[src/rtl/compare15_table.sv]
// compare15_table: register file and handshake front end for the 15-entry
// compare15 matcher. It holds the table and registers the search key. After
// one evaluation cycle it captures the matcher's verdict into a held result
// and keeps saturating hit/miss statistics.
module compare15_table #(
    parameter int CNT_W = 16
) (
    input  logic               clk,
    input  logic               rst_n,
    input  logic               wr_en,
    input  logic [3:0]         wr_addr,
    input  logic [7:0]         wr_data,
    input  logic               srch_valid,
    input  logic [7:0]         srch_key,
    output logic               srch_ready,
    output logic [7:0]         cmp_key,
    output logic [119:0]       ent_bus,
    input  logic               cmp_match,
    input  logic [3:0]         cmp_index,
    output logic               rslt_valid,
    input  logic               rslt_ready,
    output logic               rslt_match,
    output logic [3:0]         rslt_index,
    input  logic               clr_cnt,
    output logic [CNT_W-1:0]   hit_cnt,
    output logic [CNT_W-1:0]   miss_cnt
);

    // Table depth is fixed by the matcher.
    localparam int N_ENT = 15;
    localparam logic [CNT_W-1:0] CNT_MAX = {CNT_W{1'b1}};

    typedef enum logic [1:0] {
        IDLE = 2'd0,
        EVAL = 2'd1,
        RESP = 2'd2
    } state_t;

    state_t            state_q, state_d;
    logic [7:0]        key_q, key_d;
    logic              rslt_valid_q, rslt_valid_d;
    logic              rslt_match_q, rslt_match_d;
    logic [3:0]        rslt_index_q, rslt_index_d;
    logic [CNT_W-1:0]  hit_q, hit_d;
    logic [CNT_W-1:0]  miss_q, miss_d;
    logic              hit_inc, miss_inc;

    // Table entries. Address 15 matches no entry, so writes to it are
    // dropped. Writes land in any state; a search in EVAL sees the pre-edge
    // value because the capture happens on the same edge as the write.
    genvar gi;
    generate
        for (gi = 0; gi < N_ENT; gi++) begin : g_ent
            logic [7:0] ent_q;

            // Per-entry storage with write strobe decode.
            always_ff @(posedge clk or negedge rst_n) begin
                if (!rst_n) begin
                    ent_q <= 8'h00;
                end else if (wr_en && (wr_addr == 4'(gi))) begin
                    ent_q <= wr_data;
                end
            end

            assign ent_bus[8*gi +: 8] = ent_q;
        end
    endgenerate

    // State, key, result and statistics registers.
    always_ff @(posedge clk or negedge rst_n) begin
        if (!rst_n) begin
            state_q      <= IDLE;
            key_q        <= 8'h00;
            rslt_valid_q <= 1'b0;
            rslt_match_q <= 1'b0;
            rslt_index_q <= 4'd0;
            hit_q        <= '0;
            miss_q       <= '0;
        end else begin
            state_q      <= state_d;
            key_q        <= key_d;
            rslt_valid_q <= rslt_valid_d;
            rslt_match_q <= rslt_match_d;
            rslt_index_q <= rslt_index_d;
            hit_q        <= hit_d;
            miss_q       <= miss_d;
        end
    end

    // Next-state logic: accept in IDLE, capture in EVAL, hold in RESP.
    always_comb begin
        state_d      = state_q;
        key_d        = key_q;
        rslt_valid_d = rslt_valid_q;
        rslt_match_d = rslt_match_q;
        rslt_index_d = rslt_index_q;
        hit_inc      = 1'b0;
        miss_inc     = 1'b0;

        case (state_q)
            IDLE: begin
                if (srch_valid) begin
                    key_d   = srch_key;
                    state_d = EVAL;
                end
            end
            EVAL: begin
                rslt_match_d = cmp_match;
                rslt_index_d = cmp_match ? cmp_index : 4'd0;
                rslt_valid_d = 1'b1;
                hit_inc      = cmp_match;
                miss_inc     = ~cmp_match;
                state_d      = RESP;
            end
            RESP: begin
                if (rslt_ready) begin
                    rslt_valid_d = 1'b0;
                    state_d      = IDLE;
                end
            end
            default: begin
                state_d = IDLE;
            end
        endcase
    end

    // Saturating statistics; a clear beats a same-cycle increment.
    always_comb begin
        hit_d  = hit_q;
        miss_d = miss_q;
        if (clr_cnt) begin
            hit_d  = '0;
            miss_d = '0;
        end else begin
            if (hit_inc && (hit_q != CNT_MAX)) begin
                hit_d = hit_q + CNT_W'(1);
            end
            if (miss_inc && (miss_q != CNT_MAX)) begin
                miss_d = miss_q + CNT_W'(1);
            end
        end
    end

    assign srch_ready = (state_q == IDLE);
    assign cmp_key    = key_q;
    assign rslt_valid = rslt_valid_q;
    assign rslt_match = rslt_match_q;
    assign rslt_index = rslt_index_q;
    assign hit_cnt    = hit_q;
    assign miss_cnt   = miss_q;

endmodule

[config.mk]
export PLATFORM = ihp-sg13g2
export DESIGN_NAME = compare15_table
export DESIGN_NICKNAME = d
export VERILOG_FILES = /design/src/rtl/compare15_table.sv
export SDC_FILE = /design/constraint.sdc
export NUM_CORES = 1
export LEC_CHECK = 0
export ABC_CLOCK_PERIOD_IN_PS = 1100
export BUFFER_PORTS_ARGS = -buffer_cell sg13g2_buf_2
export CAP_MARGIN = 20
export CORE_ASPECT_RATIO = 1.1
export CORE_UTILIZATION = 48
export CTS_CLUSTER_SIZE = 7
export DETAILED_ROUTE_END_ITERATION = 8
export PLACE_DENSITY_LB_ADDON = 0.1
export REMOVE_ABC_BUFFERS = 1
export SKIP_LAST_GASP = 1
export SLEW_MARGIN = 20
export SYNTH_ARGS = -nofsm -noshare
export SYNTH_HDL_FRONTEND = slang
export SYNTH_SLANG_ARGS = --single-unit
[constraint.sdc]
create_clock -name clk -period 1.1 [get_ports clk]
set_input_delay 0.055 -clock clk [delete_from_list [all_inputs] [get_ports clk]]
set_output_delay 0.055 -clock clk [all_outputs]
set_load 0.03 [all_outputs]
=== Word-level counts from Yosys, hierarchy flattened ===
Cells that the tools add are included.

* Bits in registers: 168
* Output and inout port bits: 167
* Logic and storage cells: 82
* Input bits: 31

* Add/subtract/negate cells: 2
* Bitwise gates (word level): 1
* Equal/unequal tests: 20
* Muxes and demuxes: 12
* Reductions and logical operators: 25

{| class="wikitable"
|+ Operator list
! cell !! count
|-
| 16-bit two-way mux || 4
|-
| 16-bit by 1-bit adder with 16-bit output, second input constant || 2
|-
| 16-bit inequality test, second input constant || 2
|-
| 4-bit equality test, second input constant || 7
|-
| 1-bit logical AND || 17
|-
| 4-bit by 3-bit equality test with 1-bit output, second input constant || 4
|-
| 4-bit by 2-bit equality test with 1-bit output, second input constant || 2
|-
| 2-bit case mux with 3 select lines || 1
|-
| 2-bit AND reduction || 3
|-
| 2-bit nonzero test || 3
|-
| 4-bit by 1-bit equality test with 1-bit output, second input constant || 1
|-
| 4-bit logical NOT || 1
|-
| 2-bit two-way mux || 2
|-
| 4-bit two-way mux || 1
|-
| 2-bit inequality test, second input constant || 2
|-
| 1-bit two-way mux || 3
|-
| 2-bit by 1-bit equality test with 1-bit output, second input constant || 1
|-
| 2-bit equality test, second input constant || 1
|-
| 2-bit logical NOT || 1
|-
| 1-bit case mux with 2 select lines || 1
|-
| 1-bit NOT || 1
|}

=== Logic depth before layout (Yosys ltp) ===
Gate-level depths: netlist of run 1.

* Depth after elaboration: 5
* Gate-level depth with buffers: 7
* Gate-level depth less buffers: 4

=== Worst setup path after synthesis of run 1 ===
Ideal clock, no wire load.

* Path kind: register to register
* Start: reg hit_q[3] (netlist: hit_cnt[3])
* End: reg hit_q[12] (netlist: hit_cnt[12])
* Clock period less this slack: 1238 ps
* Setup time: 122 ps
* Path slack: -138 ps
* Data arrival time: 1116 ps
* Buffers on the path: 1
* Required time: 978 ps
* Cell stages (with the launch flop): 6
* Cells stage by stage: dfrbpq_1 nand4_1 or2_1 buf_1 nor4_1 mux2_1

* Word-level cells in the longest chain between the ends: 3
* Elaborated cells on any way between the ends: 6

{| class="wikitable"
|+ RTL lines
! item !! line !! text
|-
| start: declaration || 44 || <nowiki>logic [CNT_W-1:0] hit_q, hit_d;</nowiki>
|-
| start signal: assignment || 85 || <nowiki>hit_q <= hit_d;</nowiki>
|-
| 16-bit by 1-bit adder with 16-bit output or 16-bit inequality test (tied branches) || 136, 135 ||
|-
| 16-bit two-way mux or 1-bit logical AND (tied branches) || 135 || <nowiki>if (hit_inc && (hit_q != CNT_MAX)) begin</nowiki>
|-
| 16-bit two-way mux or 2-bit nonzero test (tied branches) || - ||
|}

Several ways; a longest one is shown, not always the timed one. The select of a mux whose other input is x is not followed.
A chain may end at the register's enable or synchronous reset.

=== Worst setup path after layout of run 1 ===
* Start: reg state_q[0]
* End: reg miss_q[9] (netlist: miss_cnt[9])

* Word-level cells in the longest chain between the ends: 4

{| class="wikitable"
|+ RTL lines
! item !! line !! text
|-
| start: declaration || 39 || <nowiki>state_t state_q, state_d;</nowiki>
|-
| start signal: assignment || 80 || <nowiki>state_q <= state_d;</nowiki>
|-
| 2-bit by 1-bit equality test with 1-bit output || 100 || <nowiki>case (state_q)</nowiki>
|-
| 1-bit two-way mux || 100 ||
|-
| 1-bit logical AND || 138 || <nowiki>if (miss_inc && (miss_q != CNT_MAX)) begin</nowiki>
|-
| 2-bit nonzero test (no source line) || - ||
|-
| end signal: assignment || 86 || <nowiki>miss_q <= miss_d;</nowiki>
|-
| end: declaration || 45 || <nowiki>logic [CNT_W-1:0] miss_q, miss_d;</nowiki>
|}

Every way passes these cells.

==> metrics.txt, run 1 <==
RR Startpoint=state_q[0]; fin cells=923; final worst slack=-0.0104 ns; Root Buffer=buf_8; largest net degree at the start of global routing=17; post-route cell area=17700 µm²; main flop type after synthesis=dfrbpq_1; Critical Path Max Stage Delay=0.19 ns; clk slew on worst S/H paths=0.03 ns; routed vias=5429; Yosys warnings=1; Hold Violations, Final=0; initial antenna violation count=0; Crit Path Class=flop to flop; Final nets=948; setup_tns=-0.0126 ns; wire per inst=31.8 µm; peak supply drop=10.4 mV; reg2reg path depth=6; Max transition margin=90.1%; internal power=0.0157 W; CP Launch Type=flop; final setup violation count=2; Max clock buf depth=3; first-pass GRT wire length=43700 µm; PD cells=1150 nW/µm²; top cells by area, synth=dfrbpq_1 (63%), mux2_1 (20%), buf_1 (2.8%); dpl cells=827; Num CTS Buffers=49; # fillers=1189; switching power=0.00457 W; failing checks=max-fanout violations, negative setup slack; Port Buffer Count=197; share of the synthesized area in the top cell type=63.5%; Reg-to-Reg End=miss_cnt[9]; register area=8230 µm²; Initial Util=48.8%; period utilisation layout=101%; Placer Congestion=0.559; Core Region=26500 µm²; Max Slew Vio Count=0; RSZ-0062 raised after global routing=yes; CTS tree=built; clk_skew=0.00447 ns; drt total wl=29400 µm; CP Max Fanout=4; Die Wd=192 µm; flops & latches, synth=168; Crit path max-delay family=simple AND/OR/NAND/NOR gates; Yosys top cell by area=dfrbpq_1; worst path bufs/invs=2; vias in the first global route=5840; number of I/O pins=198; Metal4 wire len=395 µm; max-fanout violation count=1; Max-Cap Viols=0; sequential share of power=51.3%; # H-tree levels=5; first-iteration detailed-routing DRC count=203; most frequent standard cell in the layout excluding fill and tap cells=buf_2; Post-Syn Instances=564; highest clock rate=901 MHz; Residual DRC=0; total global routing overflow=0; total track usage=9.76%; worst reg-to-reg setup slack=-0.01 ns; multi-input logic area=4350 µm²; Tightest Hold Check Type=input port to async pin; Worst Tran Pin Value=0.247 ns; diodes inserted=0; worst slack at placement=-0.103 ns; CP most frequent cell=buf_2; sw frac=22.5%; Routed Antenna Nets=0; Distinct cells, synth=26; die area=39700 µm²; CP arrival=1.36 ns; Leak=706 nW; tap cells=0; routed wl Metal3=13000 µm; P&R area growth vs syn=36.2%; CTS Sinks=168; status=finished, violations left; FP Rows=45; Mapped Area=13000 µm²; number of vias per cell=5.88; Post-DP Area=15400 µm²; most frequent cells in the layout=buf_2 (230), dfrbpq_1 (167), mux2_1 (142), buf_1 (85), buf_8 (40); Power Total=0.0203 W; slowest stage cell, crit path=mux2_1; Mapped Avg Cell Area=23.0 µm²; Worst Path Required=1.35 ns; WL Metal2=16000 µm; clock power share=31.2%; CP Capture Type=flop; Die Ht=207 µm; First-pass DRT Iterations=4; Skew-Pair Late Insertion Delay=0.37 ns; critical-path cell list=nor2b_2 > buf_2 > nand3_1 > buf_2 > nor4_2 > mux2_1; crit path time final=1.11 ns; post-DP HPWL=21800 µm; Gate power share=17.6%; share of layout cells above drive strength 1=34.2%; sequential-to-total area share from yosys stat=63.5%
[repair_timing]
| action | CTS | global route |
|---|---|---|
| setup buffers | 5 | 10 |
| hold buffers | 24 | 0 |
| resized for setup | 10 | 21 |
| endpoints found under the hold margin | 78 | 0 |
| pin swaps | 3 | 12 |
| endpoints found under the setup margin | 16 | 26 |
[Yosys cell counts (4+ instances only)]
cell type	instances
nand3_1	14
nor3_1	17
mux2_1	142
nand4_1	10
inv_1	26
a21oi_1	18
dfrbpq_1	168
a221oi_1	4
nand2b_1	5
and3_1	5
nor4_1	12
nor2b_1	13
nand2_1	14
nor2_1	38
o21ai_1	14
buf_1	50
[worst reg2reg max path, stage delays in order, from the launching register on]
cell and delay, ns:
dfrbpq_1 0.18, nor2b_2 0.12, buf_2 0.11, nand3_1 0.11
buf_2 0.11, nor4_2 0.17, mux2_1 0.19
[worst max-delay path by stage]
stage	from	endpoint	depth (start not counted)
6_report	state_q[0]	miss_cnt[9]	6
5_1_grt	state_q[0]	hit_cnt[12]	5
4_1_cts	state_q[0]	hit_cnt[13]	5
3_5_place_dp	state_q[0]	miss_cnt[10]	5
3_3_place_gp	state_q[0]	hit_cnt[10]	5
2_1_floorplan	state_q[0]	hit_cnt[13]	4
[through the flow]
step	utilization, %	hold slack [ns]
4_1_cts	65.7	0.116
3_3_place_gp	58.0	0.226
6_report	66.5	0.110
3_5_place_dp	58.0	0.232
5_1_grt	66.5	0.104
2_1_floorplan	-	0.108
[sequential cells by signal (all words and copies together), names as in the netlist]
signal and flops:
rslt_index 4, rslt_match 1, hit_cnt 16, cmp_key 8, g_ent.ent_q 120, rslt_valid 1
miss_cnt 16, state_q 2
[power groups by stage]
stage / clock network (W) / registers [W] / logic (W)
2_1_floorplan: 0 / 0.0115 / 0.000807
3_3_place_gp: 0 / 0.0104 / 0.00344
3_5_place_dp: 0 / 0.0105 / 0.00349
4_1_cts: 0.00637 / 0.0104 / 0.00356
5_1_grt: 0.00662 / 0.0105 / 0.00378
6_report: 0.00632 / 0.0104 / 0.00357
[cells by family after synthesis]
logic type,Yosys count,synth area share [%]
flops,168,63.5
simple gates,137,9.60
mux,142,19.9
compound gates,38,2.88
buf+inv,79,4.14
[per-layer routing]
layer	share of wire, %	vias up	GRT usage [%]
Metal1	-	2802	-
Metal2	54	2539	24.6
Metal3	44	88	15.5
Metal4	1.3	0	0
Metal5	0	-	0
[cell type report]
type,instances,share of cell area (%)
Inverter,26,0.801
Sequential cell,168,46.6
Clock buffer,49,8.52
Multi-Input combinational cell,317,24.6
Timing Repair Buffer,355,19.2
Clock inverter,8,0.247
Note: power is estimated with default switching activity, not from simulation.
==> inputs of run 2 (changes only) <==
--- a/config.mk
+++ b/config.mk
@@ -5,7 +5,7 @@
 export SDC_FILE = /design/constraint.sdc
 export NUM_CORES = 1
 export LEC_CHECK = 0
-export ABC_CLOCK_PERIOD_IN_PS = 1100
+export ABC_CLOCK_PERIOD_IN_PS = 950
 export BUFFER_PORTS_ARGS = -buffer_cell sg13g2_buf_2
 export CAP_MARGIN = 20
 export CORE_ASPECT_RATIO = 1.1
==> constraint.sdc (replaced) <==
create_clock -name clk -period 0.95 [get_ports clk]
set_input_delay 0.0475 -clock clk [delete_from_list [all_inputs] [get_ports clk]]
set_output_delay 0.0475 -clock clk [all_outputs]
set_load 0.03 [all_outputs]
==> run 2 against run 1 <==
Effect of this change: the run still ends with max-fanout violations, negative setup slack unresolved; wire length grew 1.8%; sequential power grew 16%; largest power group unchanged; sequential cell count is the same; critical endpoint is now hit_cnt[7]; maximum frequency decreased by 1.5%; total power increased by 17%.
==> metrics.txt, run 2 (synthesis results as in run 1) <==
Port Buffer Count=197 (unchanged); Post-DP Area=15800 µm² (+2.3%); P&R area growth vs syn=41.9%; Critical Path Max Stage Delay=0.20 ns (about the same); Worst Path Required=1.20 ns (-0.15 ns); total track usage=10.0% (+0.26 points); Metal3 Use GR=15.5% (+0.070 points); Num CTS Buffers=49 (unchanged); final setup violation count=33 (+31); Root Buffer=buf_8; Core Region=26500 µm² (unchanged); Final Util=69.3% (+2.8 points); routing usage on Metal4=0.0451% (+0.045 points); Final nets=979 (+3.3%); largest net degree at the start of global routing=17 (unchanged); Crit path max-delay family=simple AND/OR/NAND/NOR gates; GRT busiest layer=Metal2; Max-Cap Viols=0 (unchanged); CP arrival=1.38 ns (+0.02 ns); Max transition margin=91.1% (+0.96 points); first-iteration detailed-routing DRC count=241 (+19%); final worst slack=-0.178 ns (-0.167 ns); First-pass DRT Iterations=5 (+1); Skew-Pair Late Insertion Delay=0.37 ns (about the same); Crit Path Class=flop to flop; Top reg by flops=g_ent.ent_q; most frequent standard cell in the layout excluding fill and tap cells=buf_2; Residual DRC=0 (unchanged); slowest stage cell, crit path=dfrbpq_1; tap cells=0 (unchanged); failing checks=max-fanout violations, negative setup slack; diodes inserted=0 (unchanged); PD cells=1290 nW/µm² (+13%); clk_skew=0.0101 ns (+0.00561 ns); worst path bufs/invs=2 (unchanged); post-route cell area=18400 µm² (+4.2%); Die Wd=192 µm (unchanged); CTS tree=built; critical-path cell list=and2_1 > nand4_1 > buf_4 > buf_1 > nor3_2 > mux2_1; Tightest Hold Check Type=input port to flop; peak supply drop=16.1 mV (+55%); status=finished, violations left; # H-tree levels=5 (unchanged); Leak=681 nW (-3.6%); dpl cells=844 (+2.1%); CP Capture Type=flop; # fillers=1132 (-4.8%); RSZ-0062 raised after global routing=yes; number of I/O pins=198 (unchanged); fin cells=954 (+3.4%); clk slew on worst S/H paths=0.03 ns (about the same); Hold Violations, Final=0 (unchanged); Metal2 Usage GRT=25.6% (+1.0 points); post-DP HPWL=21700 µm (about the same); die area=39700 µm² (unchanged); Routed Antenna Nets=0 (unchanged); Largest register FFs=120 (unchanged); total global routing overflow=0 (unchanged); first-pass GRT wire length=44800 µm (+2.6%); max-fanout violation count=1 (unchanged); initial antenna violation count=0 (unchanged); Placer Congestion=0.550 (-1.5%); most frequent cells in the layout=buf_2 (226), dfrbpq_1 (166), mux2_1 (142), buf_1 (97), buf_8 (59); crit path time final=1.13 ns (+0.0172 ns); highest clock rate=887 MHz (-1.5%); share of layout cells above drive strength 1=37.3% (+3.1 points); Worst Tran Pin Value=0.223 ns (-0.0242 ns); number of vias per cell=5.94 (+0.96%); Max Slew Vio Count=0 (unchanged); Die Ht=207 µm (unchanged); FP Rows=45 (unchanged); routed vias=5665 (+4.3%); period utilisation layout=119% (+18 points); CTS Sinks=168 (unchanged); drt total wl=29900 µm (+1.8%); wire per inst=31.3 µm (-1.5%); CP Max Fanout=7 (+3); Initial Util=48.8% (unchanged); Max clock buf depth=3 (unchanged); CP Launch Type=flop; vias in the first global route=6070 (+3.9%)
## run 2: what timing repair did
item / 4_1_cts / 5_1_grt
resized for setup: 40 / 39
setup buffers: 19 / 13
endpoints found under the setup margin: 37 / 48
hold endpoints to repair: 75 / 0
pin swaps: 37 / 17
hold buffers: 24 / 0
## run 2: report_power, final
group          internal (W)  total (W)  switching [W]
logic               0.00194    0.00445        0.00251
registers            0.0115     0.0121       0.000555
clock network       0.00502    0.00730        0.00228
## run 2: final cells by class
class / count / area (µm²) / share of cell area (%)
Clock buffer: 49 / 1500 / 8.18
Clock inverter: 8 / 43.5 / 0.237
Multi-Input combinational cell: 317 / 4460 / 24.3
Timing Repair Buffer: 386 / 4010 / 21.8
Inverter: 26 / 142 / 0.769
Sequential cell: 168 / 8230 / 44.8
## run 2: path summary, 6_finish.rpt
path                       depth (start not counted)        from  slack [ns]                end
setup / recovery                                   6  hit_cnt[1]       -0.18         hit_cnt[7]
hold / removal                                     4   cmp_match        0.04         rslt_match
setup reg to reg                                   6  hit_cnt[1]       -0.18         hit_cnt[7]
hold reg to reg                                    2  rslt_match        0.29         rslt_match
max in group asynchronous                          5       rst_n        0.07  g_ent[6].ent_q[2]
min in group asynchronous                          2       rst_n        0.31         hit_cnt[7]
## run 2: per-layer routing
| layer | vias up | wire length (µm) |
|---|---|---|
| Metal5 | - | 0 |
| Metal4 | 0 | 608 |
| Metal3 | 115 | 12800 |
| Metal2 | 2680 | 16500 |
| Metal1 | 2870 | - |
## run 2: per-stage QoR
step	setup WS [ns]	power (W)	hold WS, ns	TNS, ns
final	-0.178	0.0238	0.0363	-3.16
after global routing	-0.231	0.0246	0.00509	-5.07
after CTS	-0.135	0.0237	0.0137	-2.33
after detailed placement	-0.259	0.0162	0.223	-5.62
after global placement	-0.224	0.0161	0.214	-4.32
after floorplan	-0.723	0.0143	0.100	-16.21
## run 2: tightest hold or removal path: stages
cell and delay, ns:
buf_2 0.09, inv_1 0.07, buf_1 0.11, o21ai_1 0.07
==> inputs of run 3 (changes only) <==
--- a/config.mk
+++ b/config.mk
@@ -8,7 +8,6 @@
 export ABC_CLOCK_PERIOD_IN_PS = 950
 export BUFFER_PORTS_ARGS = -buffer_cell sg13g2_buf_2
 export CAP_MARGIN = 20
-export CORE_ASPECT_RATIO = 1.1
 export CORE_UTILIZATION = 48
 export CTS_CLUSTER_SIZE = 7
 export DETAILED_ROUTE_END_ITERATION = 8
==> run 3 against run 2 <==
Effect of this change: the run still ends with max-fanout violations, negative setup slack unresolved; combinational power shrank 3%; global-route usage shrank 0.33 points; non-clock buffer count grew 3; worst setup slack gained 0.040 ns; total power shrank 0.42%; count of clock-buffer cells in the layout is the same; cell count grew 0.31%; sequential power is essentially flat; first-iteration DRC count grew 44%; clock power is essentially flat; sequential cell count is the same; critical path type unchanged.
==> metrics.txt, run 3 (synthesis results as in run 1) <==
share of layout cells above drive strength 1=37.4% (+0.092 points); # fillers=1145 (+1.1%); worst path bufs/invs=2 (unchanged); Worst Tran Pin Value=0.233 ns (+0.0100 ns); Max clock buf depth=3 (unchanged); Worst Hold End=g_ent[3].ent_q[4]; slowest stage cell, crit path=dfrbpq_1; RSZ-0062 raised after global routing=yes; Core Region=26600 µm² (+0.26%); First-pass DRT Iterations=4 (-1); Num CTS Buffers=49 (unchanged); Die Ht=199 µm (-3.9%); clk_skew=0.00632 ns (-0.00377 ns); clock power share=30.9% (+0.2 points); Leak=687 nW (+0.93%); vias in the first global route=5989 (-1.3%); internal power=0.0184 W (-0.35%); Port Buffer Count=197 (unchanged); P&R area growth vs syn=41.4%; failing checks=max-fanout violations, negative setup slack; reg2reg path depth=6 (unchanged); most frequent standard cell in the layout excluding fill and tap cells=buf_2; Final nets=982 (+0.31%); peak supply drop=37.1 mV (+130%); number of vias per cell=5.83 (-1.8%); Critical Path Max Stage Delay=0.18 ns (-0.02 ns); FP Rows=43 (-4.4%); min-delay src=wr_addr[2]; Tightest Hold Check Type=input port to flop; Gate power share=18.2% (-0.5 points); worst slack at placement=-0.178 ns (+0.0813 ns); period utilisation layout=114% (-4.2 points); highest clock rate=920 MHz (+3.7%); CTS tree=built; post-route cell area=18300 µm² (-0.33%); Post-DP Area=15800 µm² (about the same); total global routing overflow=0 (unchanged); final worst slack=-0.137 ns (+0.0404 ns); Worst Path Required=1.20 ns (about the same); CP Capture Type=flop; drt total wl=29500 µm (-1.2%); Max transition margin=90.7% (-0.40 points); sequential share of power=51.0% (+0.4 points); Residual DRC=0 (unchanged); CP Launch Type=flop; max-fanout violation count=1 (unchanged); most frequent cells in the layout=buf_2 (235), dfrbpq_1 (167), mux2_1 (142), buf_1 (96), buf_8 (59); largest net degree at the start of global routing=17 (unchanged); status=finished, violations left; total track usage=9.69% (-0.33 points); die area=39700 µm² (about the same); initial antenna violation count=0 (unchanged); Hold Violations, Final=0 (unchanged); Crit Path Class=flop to flop; final setup violation count=33 (unchanged); CTS Sinks=168 (unchanged); CP arrival=1.34 ns (-0.04 ns); clk slew on worst S/H paths=0.03 ns (about the same); hold depth=4 (unchanged); post-DP HPWL=21900 µm (+0.79%); RR Startpoint=hit_cnt[1]; Initial Util=48.7% (-0.13 points); first-iteration detailed-routing DRC count=348 (+44%); number of I/O pins=198 (unchanged); PD cells=1290 nW/µm² (about the same); Die Wd=199 µm (+4.0%); switching power=0.00531 W (-0.63%); Root Buffer=buf_8; setup_tns=-2.69 ns (+0.476 ns); Reg-to-Reg End=hit_cnt[10]; multi-input logic area=4460 µm² (unchanged); wire per inst=30.8 µm (-1.5%); Max-Cap Viols=0 (unchanged); routed vias=5580 (-1.5%); # H-tree levels=5 (unchanged); Skew-Pair Late Insertion Delay=0.37 ns (about the same); Top reg by flops=g_ent.ent_q; worst reg-to-reg setup slack=-0.14 ns (+0.04 ns); Placer Congestion=0.529 (-3.9%); crit path time final=1.09 ns (-0.0404 ns); diodes inserted=0 (unchanged); Routed Antenna Nets=0 (unchanged); critical-path cell list=and2_1 > nand4_1 > buf_4 > buf_1 > nor4_2 > mux2_1; sw frac=22.4% (-0.048 points); register area=8230 µm² (about the same); Largest register FFs=120 (unchanged); Max Slew Vio Count=0 (unchanged); CP Max Fanout=8 (+1); first-pass GRT wire length=43900 µm (-2.1%); tap cells=0 (unchanged); Crit path max-delay family=simple AND/OR/NAND/NOR gates; Power Total=0.0237 W (-0.42%)
==> run 3: cell type report <==
class / count / share of cell area [%]
inverter: 26 / 0.772
multi-input combinational: 317 / 24.3
clock buffer: 49 / 8.20
sequential: 168 / 44.9
timing repair buffer: 389 / 21.6
clock inverter: 8 / 0.238
==> run 3: worst max-delay path by stage <==
stage	from	to	slack, ns	cells past startpoint
2_1_floorplan	state_q[0]	hit_cnt[13]	-0.72	4
3_3_place_gp	state_q[0]	miss_cnt[10]	-0.16	6
3_5_place_dp	state_q[0]	miss_cnt[9]	-0.18	6
4_1_cts	hit_cnt[3]	hit_cnt[5]	-0.12	6
5_1_grt	state_q[0]	miss_cnt[4]	-0.20	8
6_report	hit_cnt[1]	hit_cnt[10]	-0.14	6
==> run 3: through the flow <==
stage | hold slack (ns) | util, % | std cells
2_1_floorplan | 0.100 | - | 511
3_3_place_gp | 0.196 | 59.2 | 842
3_5_place_dp | 0.205 | 59.2 | 842
4_1_cts | 0.0584 | 68.1 | 941
5_1_grt | 0.0598 | 68.9 | 957
6_report | 0.0763 | 68.9 | 957
==> run 3: timing repair <==
| item | CTS | global route |
|---|---|---|
| setup buffers | 17 | 16 |
| hold buffers | 25 | 0 |
| endpoints found under the hold margin | 71 | 0 |
| gates resized for setup | 41 | 17 |
| pin swaps | 33 | 21 |
| setup endpoints to repair | 37 | 42 |
==> run 3: worst min-delay path: stages <==
cell    delay, ns
buf_2        0.09
nor3_1       0.07
buf_8        0.10
mux2_1       0.09
==> run 3: power groups by stage <==
stage	sequential [W]	combinational, W	clock (W)
after global placement	0.0121	0.00404	0
after CTS	0.0121	0.00428	0.00737
after floorplan	0.0133	0.000934	0
after detailed placement	0.0121	0.00407	0
final	0.0121	0.00431	0.00732
after global routing	0.0122	0.00457	0.00769
==> run 3: routing by layer <==
metal / part of all wire (%) / track usage (%) / vias to the layer above / wire length (µm)
Metal1: - / - / 2881 / -
Metal3: 44 / 15.3 / 92 / 13000
Metal5: 0 / 0 / - / 0
Metal4: 1.8 / 0.0446 / 0 / 530
Metal2: 54 / 24.3 / 2607 / 16000
